==> src/rtl/edp_ar_regs.sv <==
// rtl/edp_ar_regs.sv - EBOX datapath AR/ARX/MQ register bank
// Applies CTL load/clear/select strobes each eboxClk edge; sources read pre-edge register values.
module edp_ar_regs (
    input  logic        eboxClk,
    input  logic        eboxReset,
    input  logic [0:35] CACHE_DATA,
    input  logic [0:35] EDP_AD,
    input  logic [0:35] EDP_ADX,
    input  logic [0:35] EBUS_DATA,
    input  logic [0:35] SH,
    input  logic        CTL_AR00to08load,
    input  logic        CTL_AR09to17load,
    input  logic        CTL_ARRload,
    input  logic        CTL_AR00to11clr,
    input  logic        CTL_AR12to17clr,
    input  logic        CTL_ARRclr,
    input  logic [0:2]  CTL_ARL_SEL,
    input  logic [0:2]  CTL_ARR_SEL,
    input  logic [2:0]  CTL_ARXL_SEL,
    input  logic [2:0]  CTL_ARXR_SEL,
    input  logic        CTL_ARX_LOAD,
    input  logic [0:1]  CTL_MQ_SEL,
    input  logic [0:1]  CTL_MQM_SEL,
    input  logic        CTL_MQM_EN,
    output logic [0:35] EDP_AR,
    output logic [0:35] EDP_ARX,
    output logic [0:35] EDP_MQ
);

    localparam logic [0:35] LEFT_MASK  = 36'o777777000000;
    localparam logic [0:35] RIGHT_MASK = 36'o000000777777;

    logic [0:35] ar_q, ar_d;
    logic [0:35] arx_q, arx_d;
    logic [0:35] mq_q, mq_d;

    logic [0:35] ar_cand_l, ar_cand_r, ar_src;
    logic [0:35] arx_cand_l, arx_cand_r, arx_src;
    logic [0:35] mqm;

    function automatic logic [0:35] shl2(input logic [0:35] src, input logic fill);
        return {src[1:35], fill};
    endfunction

    function automatic logic [0:35] sar25(input logic [0:35] src);
        return {src[0], src[0], src[0:33]};
    endfunction

    function automatic logic [0:35] ar_mux(input logic [0:2] sel, input logic [0:35] ar);
        logic [0:35] w;
        case (sel)
            3'd0:    w = ar;
            3'd1:    w = CACHE_DATA;
            3'd2:    w = EDP_AD;
            3'd3:    w = EBUS_DATA;
            3'd4:    w = SH;
            3'd5:    w = shl2(EDP_AD, EDP_ADX[0]);
            3'd6:    w = EDP_ADX;
            default: w = sar25(EDP_AD);
        endcase
        return w;
    endfunction

    // Select 7 is the low word of a double-word right shift: AD's low bits enter ARX at the top.
    function automatic logic [0:35] arx_mux(input logic [2:0] sel, input logic [0:35] mq);
        logic [0:35] w;
        case (sel)
            3'd0:    w = '0;
            3'd1:    w = CACHE_DATA;
            3'd2:    w = EDP_AD;
            3'd3:    w = mq;
            3'd4:    w = SH;
            3'd5:    w = shl2(EDP_ADX, mq[0]);
            3'd6:    w = EDP_ADX;
            default: w = {EDP_AD[34:35], EDP_ADX[0:33]};
        endcase
        return w;
    endfunction

    always_comb begin
        ar_cand_l = ar_mux(CTL_ARL_SEL, ar_q);
        ar_cand_r = ar_mux(CTL_ARR_SEL, ar_q);
        ar_src    = (ar_cand_l & LEFT_MASK) | (ar_cand_r & RIGHT_MASK);

        ar_d = ar_q;
        if (CTL_AR00to08load) ar_d[0:8]   = ar_src[0:8];
        if (CTL_AR09to17load) ar_d[9:17]  = ar_src[9:17];
        if (CTL_ARRload)      ar_d[18:35] = ar_src[18:35];
        if (CTL_AR00to11clr)  ar_d[0:11]  = '0;
        if (CTL_AR12to17clr)  ar_d[12:17] = '0;
        if (CTL_ARRclr)       ar_d[18:35] = '0;
    end

    always_comb begin
        arx_cand_l = arx_mux(CTL_ARXL_SEL, mq_q);
        arx_cand_r = arx_mux(CTL_ARXR_SEL, mq_q);
        arx_src    = (arx_cand_l & LEFT_MASK) | (arx_cand_r & RIGHT_MASK);
        arx_d      = CTL_ARX_LOAD ? arx_src : arx_q;
    end

    always_comb begin
        mqm = '0;
        if (CTL_MQM_EN) begin
            case (CTL_MQM_SEL)
                2'd0:    mqm = {EDP_ADX[34:35], mq_q[0:33]};
                2'd1:    mqm = SH;
                2'd2:    mqm = shl2(mq_q, 1'b0);
                default: mqm = '1;
            endcase
        end
        case (CTL_MQ_SEL)
            2'd0:    mq_d = mq_q;
            2'd1:    mq_d = SH;
            2'd2:    mq_d = mqm;
            default: mq_d = EDP_AD;
        endcase
    end

    always_ff @(posedge eboxClk) begin
        if (eboxReset) begin
            ar_q  <= '0;
            arx_q <= '0;
            mq_q  <= '0;
        end else begin
            ar_q  <= ar_d;
            arx_q <= arx_d;
            mq_q  <= mq_d;
        end
    end

    assign EDP_AR  = ar_q;
    assign EDP_ARX = arx_q;
    assign EDP_MQ  = mq_q;

endmodule

==> config.mk <==
export PLATFORM = asap7
export DESIGN_NAME = edp_ar_regs
export DESIGN_NICKNAME = d
export VERILOG_FILES = /design/src/rtl/edp_ar_regs.sv
export SDC_FILE = /design/constraint.sdc
export NUM_CORES = 1
export LEC_CHECK = 0
export ABC_AREA = 1
export BUFFER_PORTS_ARGS = -buffer_cell BUFx2_ASAP7_75t_R
export CELL_PAD_IN_SITES_DETAIL_PLACEMENT = 0
export CELL_PAD_IN_SITES_GLOBAL_PLACEMENT = 1
export CORE_MARGIN = 1
export CORE_UTILIZATION = 38
export CORNER = BC
export CTS_CLUSTER_DIAMETER = 40
export DETAILED_ROUTE_END_ITERATION = 7
export PLACE_DENSITY_LB_ADDON = 0.1
export SYNTH_ARGS = -nofsm -noshare
export SYNTH_HDL_FRONTEND = slang
export SYNTH_SLANG_ARGS = --single-unit
==> constraint.sdc <==
# times in ps, capacitances in fF
create_clock -name eboxClk -period 146 [get_ports eboxClk]
set_input_delay 7.3 -clock eboxClk [delete_from_list [all_inputs] [get_ports eboxClk]]
set_output_delay 7.3 -clock eboxClk [all_outputs]
set_load 0.5 [all_outputs]
==> results list, run 1 <==
- Outcome: completed
- Buffers inserted to repair hold after CTS numbered 258.
- In this run, placement finished with an instance count of 2236.
- Total Power Consumption: 3.85 mW
- Clock skew on the completed layout was measured at 4.22 ps.
* Post-synthesis to final-layout area growth: 30.9%
* Total negative slack: 0 ps
- Max-slew violations: 0
- Leading register cell type out of synthesis: DFFHQNx1_ASAP7_75t_R
- The library cell used most frequently in the layout, excluding fill and tap cells, is BUFx2_ASAP7_75t_R.
- Fraction of post-synthesis cell area in the top cell type by area: 17.5%
- The worst path meets setup with 6.57 ps of slack.
* Total number of H-tree levels: 3
- TritonCTS buffer count: 9
- The region available for standard cell placement spans 469 um^2.
- Setup CP Type: reg -> reg
- Clock latency at the later pin of the worst-skew pair: 48 ps
- Combinational family with the most area after synthesis: simple AND/OR/NAND/NOR gates
- STA puts the critical path data required time at 185 ps.
- Cells traversed along the worst timing path: INVx1, AO22x1, NOR2x1, BUFx2, AOI21x1, BUFx2
* Type of destination of the critical path: register
- Warning count from the yosys run: 1
- The worst setup path is launched from a register.
- The congestion estimate from routability-driven global placement came to 0.615.
- Worst Path Buf+Inv: 3
- Summing the areas of all fa, ha and maj instances in the mapped netlist gives 0% of the synthesized area.
* Pin slew with the least headroom to its limit: 76.5 ps
- Period Utilization, post-route: 95.5%
- After clock tree synthesis, the setup repair step added 0 buffers.
- DIE AREA: 564 um^2
- Final std cells w/o fill: 2509
- After clock tree synthesis, the clock-pin slew on the worst setup and hold paths is 20 ps.
- Across the VDD grid, the largest voltage drop is 8320 uV.
- Critical path peak fanout: 3
- Summing the areas of all compound-gate instances in the mapped netlist gives 27.9% of the synthesized area.
- Cells with a size suffix above 1 make up 34.9% of the layout.
- Fill cells in the final layout number 2818.
- The largest total area in the synthesized netlist belongs to DFFHQNx1_ASAP7_75t_R.
* Class of the most critical hold timing path: in -> reg
- Sequential cells were found to cover 17.5% of the synthesized design area.
* Largest stage delay on the critical path: 44 ps
- For this run, the detailed router's first-pass iteration total came to 4.
* Top cell family by delay on the critical path: buffers and inverters
- The first global-routing pass estimated 9900 um of wire.
- Max_cap viols: 0
* Slowest stage cell, crit path: DFFHQNx1_ASAP7_75t_R
- Counting distinct cell types in the post-synthesis netlist gives 28.
- Share of flip-flops with an asynchronous set or reset: 0%
* Quantity of I/O buffers inserted on ports: 313
* Synthesized-area fraction occupied by xor and xnor cells: 0.0892%
- Vias in the first global route: 16400
* Cell types with the largest area share after synthesis: DFFHQNx1_ASAP7_75t_R, NAND2x1_ASAP7_75t_R, NOR2x1_ASAP7_75t_R
- Residual DRC: 0
* Setup repair after global routing missed its margin: false
* Footprint of the multi-input gates: 126 um^2
* Antenna Nets Post-Route: 0
- Synthesis inferred 108 register bits.
* Die width: 23.8 um
- After legalization and detailed placement, the total HPWL measured 5550 um.
- Floorplan row count: 80
- CTS placed an instance of BUFx8_ASAP7_75t_R at the clock tree root.
* Cell count after synthesis: 1740
- Final Setup Violations: 0
- The clock passes through at most 2 buffers.
- The most numerous cell type found on the critical path is BUFx2_ASAP7_75t_R.
* Simple logic cell fraction of the synthesized area: 41.9%
* F_max: 7170 MHz
- Sink Count: 108
- Die extent in y: 23.8 um
* Gr usage total: 14.5%
* Final Hold Viols: 0
- Sequential cell area: 31.5 um^2
* Number of violations reported at the end of detailed-routing iteration 0: 207
* Overall overflow remaining after global route: 0
* Starting utilization of the core area: 38.4%
- The number of antenna diodes in the final layout is 0.
- In this run the cell area of the synthesized design comes to 180 um^2.
- After layout, the minimum clock period comes to 139 ps.
- Drt total wl: 6910 um
- The worst pin sits at a relative slew slack of 76.1%.
- Top library cells by usage in the layout, fill and taps aside: BUFx2_ASAP7_75t_R, NAND2x1_ASAP7_75t_R, INVx1_ASAP7_75t_R
* Avg WL per Cell: 2.75 um
- Static Leak: 143 nW
* Power density over the cells: 16400 nW/um^2
- Entering global routing, the biggest net connects 36 pins.
* TritonCTS clock tree: built
- Gates resized during post-CTS repair numbered 0.
- The routed layout has 18100 vias.
- Signal arrival time at the worst endpoint: 178 ps
- A synthesized cell averages 0.103 um^2.
- 314 I/O pins were placed.
* DP Worst Slack: -5.04 ps
* Average vias per placed instance: 7.20
- Number of nets in the layout: 2551
* Worst slack on hold paths: 3.55 ps
- Number of nets produced by synthesis: 1946
path summary, 6_finish.rpt:
check | from | end | slack, ps | cells past startpoint
worst min-delay path | CACHE_DATA[34] | EDP_ARX[34]$_SDFFE_PP0P_ | 4 | 4
worst min register to register | EDP_MQ[33]$_SDFFE_PP0N_ | EDP_MQ[33]$_SDFFE_PP0N_ | 45 | 2
worst max register to register | EDP_MQ[26]$_SDFFE_PP0N_ | EDP_ARX[26]$_SDFFE_PP0P_ | 7 | 6
worst max-delay path | EDP_MQ[26]$_SDFFE_PP0N_ | EDP_ARX[26]$_SDFFE_PP0P_ | 7 | 6
registers in the layout, summed over array words and instances, names as in the netlist:
signal,flops
EDP_ARX,36
EDP_AR,36
EDP_MQ,36
worst register-to-register path, stage by stage (launching register included):
cell                  delay, ps
DFFHQNx1_ASAP7_75t_R         44
INVx1_ASAP7_75t_R            19
AO22x1_ASAP7_75t_R           24
NOR2x1_ASAP7_75t_R            8
BUFx2_ASAP7_75t_R            15
AOI21x1_ASAP7_75t_R           8
BUFx2_ASAP7_75t_R            13
power breakdown:
part / switching, mW / internal, mW
sequential: 0.0547 / 1.21
combinational: 0.963 / 0.777
clock: 0.451 / 0.399
final cells by class:
cell class,count,area share (%)
clock buffer,12,0.917
clock inverter,3,0.0929
timing repair buffer,710,24.3
sequential,108,13.4
inverter,296,5.60
tap,160,1.98
multi-input combinational,1220,53.7
per-stage QoR:
stage               instance area [um^2]  utilization [%]
finish                               235             50.2
global route                         235             50.2
CTS                                  235             50.2
detailed placement                   214             45.7
global placement                     214             45.7
floorplan                            181                -
Yosys cell counts (2+ instances only):
| library cell | count |
|---|---|
| AND3x1_ASAP7_75t_R | 37 |
| AND4x1_ASAP7_75t_R | 42 |
| AO21x1_ASAP7_75t_R | 162 |
| AO22x1_ASAP7_75t_R | 47 |
| AOI21x1_ASAP7_75t_R | 132 |
| AOI22x1_ASAP7_75t_R | 16 |
| BUFx2_ASAP7_75t_R | 85 |
| BUFx3_ASAP7_75t_R | 19 |
| BUFx4f_ASAP7_75t_R | 2 |
| BUFx6f_ASAP7_75t_R | 9 |
| DFFHQNx1_ASAP7_75t_R | 108 |
| INVx1_ASAP7_75t_R | 287 |
| INVx2_ASAP7_75t_R | 6 |
| INVx3_ASAP7_75t_R | 2 |
| NAND2x1_ASAP7_75t_R | 287 |
| NAND2x2_ASAP7_75t_R | 5 |
| NAND3x1_ASAP7_75t_R | 38 |
| NOR2x1_ASAP7_75t_R | 249 |
| NOR2x2_ASAP7_75t_R | 3 |
| NOR3x1_ASAP7_75t_R | 75 |
| OA21x2_ASAP7_75t_R | 60 |
| OAI21x1_ASAP7_75t_R | 51 |
| OR2x2_ASAP7_75t_R | 3 |
| OR4x1_ASAP7_75t_R | 11 |
routing by layer:
layer  global-route usage, %  wire, um  share of wire [%]  up-vias
M2                      37.5      2960                 43     9769
M1                         -         -                  -     6806
M4                      3.93       732                 11      222
M3                      26.2      2980                 43     1268
M6                         0         0                  0        0
M5                      3.36       243                3.5        0
M7                         0         0                  0        -
kinds of logic after synthesis:
logic type | Yosys count
buf+inv | 412
xor+xnor | 1
compound gates | 468
simple gates | 751
flops | 108
Note: power is estimated with default switching activity, not from simulation.
==> run 2, diff against run 1 <==
--- a/config.mk
+++ b/config.mk
@@ -9,7 +9,7 @@
 export BUFFER_PORTS_ARGS = -buffer_cell BUFx2_ASAP7_75t_R
 export CELL_PAD_IN_SITES_DETAIL_PLACEMENT = 0
 export CELL_PAD_IN_SITES_GLOBAL_PLACEMENT = 1
-export CORE_MARGIN = 1
+export CORE_ASPECT_RATIO = 1.75
 export CORE_UTILIZATION = 38
 export CORNER = BC
 export CTS_CLUSTER_DIAMETER = 40
==> results list, run 2 (same netlist as run 1, synthesis figures left out) <==
* Outcome: completed
* Sink Count: 108 (unchanged)
* Cell at the root of the clock tree: BUFx8_ASAP7_75t_R
- The final-stage net count was 2583 (+1.3%).
* HPWL after detailed placement: 5210 um (-6.2%)
- The final standard cell utilization of the core was 51.0% (+0.80 points).
- The total area of sequential cells is 31.5 um^2 (unchanged).
- The share of cells above drive strength 1 was 35.8% (+0.90 points).
- The placeable core area came to 470 um^2 (+0.20%).
* TritonCTS buffer count: 9 (unchanged)
* Filler Cells Inserted: 2833 (+0.53%)
* Die width: 18.4 um (-22%)
* Setup CP Type: reg -> reg
* Most common library cell in the layout ignoring fill and taps: BUFx2_ASAP7_75t_R
- The post-cts resize count came to 0 (unchanged).
* Period Utilization, post-route: 95.9% (+0.41 points)
- Footprint of the multi-input gates: 126 um^2 (unchanged)
* Total Power Consumption: 3.92 mW (+1.9%)
- The global-route M3 utilization is 32.7% (+6.4 points).
- The setup TNS is 0 ps (unchanged).
- Highest ir drop seen on vdd: 9190 uV (+10%)
- The count of maximum capacitance violations was 0 (unchanged).
- The fraction of M4 tracks used by global routing is 2.39% (-1.5 points).
* Die extent in y: 30.8 um (+30%)
* Signal arrival time at the worst endpoint: 180 ps (about the same)
- Antenna Nets Post-Route: 0 (unchanged)
- Post-synthesis to final-layout area growth: 33.2%
* Static Leak: 145 nW (+1.2%)
- Clock buffer depth: 2 (unchanged)
* Critical path startpoint category: register
- Type of destination of the critical path: register
- Final Setup Violations: 0 (unchanged)
* DIE AREA: 568 um^2 (+0.61%)
* Number of hold buffers added after CTS: 300 (+16%)
- Pin count of the biggest net entering global routing: 41 (+14%)
- The number of primary I/O pins came to 314 (unchanged).
- Clock-pin slew on the worst setup and hold paths: 19 ps (about the same)
- Max-slew violations: 0 (unchanged)
- The minimum period implied by the final worst setup slack came to 140 ps (+0.603 ps).
- The routed length per placed instance is 2.47 um (-10%).
* Max_slew headroom: 70.6% (-5.5 points)
- Number of iterations in the first detailed-routing pass: 4 (unchanged)
* Setup clock skew after layout: 2.91 ps (-1.32 ps)
- Residual DRC: 0 (unchanged)
- The quantity of I/O buffers inserted on ports was 313 (unchanged).
* Count of antenna diodes in the layout: 0 (unchanged)
- The required time of the critical path was 186 ps (about the same).
- The clock network latency to the later pin of the worst-skew pair was 46 ps (-2 ps).
- M2 GRT Util: 26.9% (-11 points)
- Gr usage total: 13.6% (-0.94 points)
- Average vias per placed instance: 6.68 (-7.2%)
- The number of post-CTS setup repair buffers is 0 (unchanged).
* Floorplan row count: 106 (+33%)
* F_max: 7140 MHz (-0.43%)
* Power density over the cells: 16400 nW/um^2 (about the same)
- Top library cells by usage in the layout, fill and taps aside: BUFx2_ASAP7_75t_R, NAND2x1_ASAP7_75t_R, INVx1_ASAP7_75t_R
- The first-pass GRT wire length was 9480 um (-4.2%).
- Starting utilization of the core area: 38.3% (-0.076 points)
- The global placement routability congestion is 0.587 (-4.5%).
- The final-layout worst hold slack is 4.13 ps (+0.580 ps).
* Total number of H-tree levels: 3 (unchanged)
* Global routing's busiest layer: M3
- The tightest min-delay check is of the in -> reg type.
* Pin slew with the least headroom to its limit: 94.1 ps (+17.6 ps)
- Vias in the first global route: 16700 (+1.6%)
- The number of design-rule violations left by the first detailed-router iteration is 157 (-24%).
* Overall overflow remaining after global route: 0 (unchanged)
- TritonCTS clock tree: built
- Final Hold Viols: 0 (unchanged)
- The total detailed-routing wirelength is 6410 um (-7.3%).
- Via count: 17300 (-4.0%)
- Setup repair after global routing left no endpoint under its margin.
- Critical path peak fanout: 4 (+1)
run 2: changes by cell type in the layout (fill, tap and decap cells not counted), sizes merged:
cell,delta
BUF,+31
INV,+2
run 2: layout make-up:
type	instances	area share, %
clock buffers	11	0.937
clock inverters	5	0.201
inverters	296	5.50
multi-input cells	1220	52.7
flip-flops and latches	108	13.1
well taps	212	2.58
repair buffers	742	24.9
run 2: metrics by stage:
step | setup slack [ps] | std cells | area, um^2
after floorplan | -3.13 | 1740 | 181
after global placement | -6.85 | 2278 | 215
after global routing | 0.832 | 2594 | 240
after detailed placement | -9.46 | 2278 | 215
after CTS | 7.11 | 2594 | 240
final | 5.97 | 2594 | 240
run 2: power by group:
group | internal (mW) | switching, mW | total [mW]
Clock | 0.443 | 0.486 | 0.929
Combinational | 0.794 | 0.940 | 1.73
Sequential | 1.21 | 0.0542 | 1.26
run 2: layer usage:
layer	routed length (um)	part of all wire, %
M7	4	0.062
M6	0	0
M5	146	2.3
M4	441	6.9
M3	3580	56
M2	2240	35
run 2: worst max-delay path, stage by stage (launching register included):
cell and delay, ps:
DFFHQNx1_ASAP7_75t_R 40, INVx1_ASAP7_75t_R 22, AO22x1_ASAP7_75t_R 23, AOI22x1_ASAP7_75t_R 10, BUFx2_ASAP7_75t_R 17, AOI21x1_ASAP7_75t_R 8
BUFx2_ASAP7_75t_R 14
run 2: path summary, 6_finish.rpt:
check | start | to | slack [ps] | depth (start not counted)
worst max-delay path | EDP_MQ[11]$_SDFFE_PP0N_ | EDP_MQ[13]$_SDFFE_PP0N_ | 6 | 6
worst min-delay path | SH[27] | EDP_AR[27]$_SDFFE_PP0P_ | 4 | 6
worst max register to register | EDP_MQ[11]$_SDFFE_PP0N_ | EDP_MQ[13]$_SDFFE_PP0N_ | 6 | 6
worst min register to register | EDP_MQ[11]$_SDFFE_PP0N_ | EDP_MQ[11]$_SDFFE_PP0N_ | 46 | 2
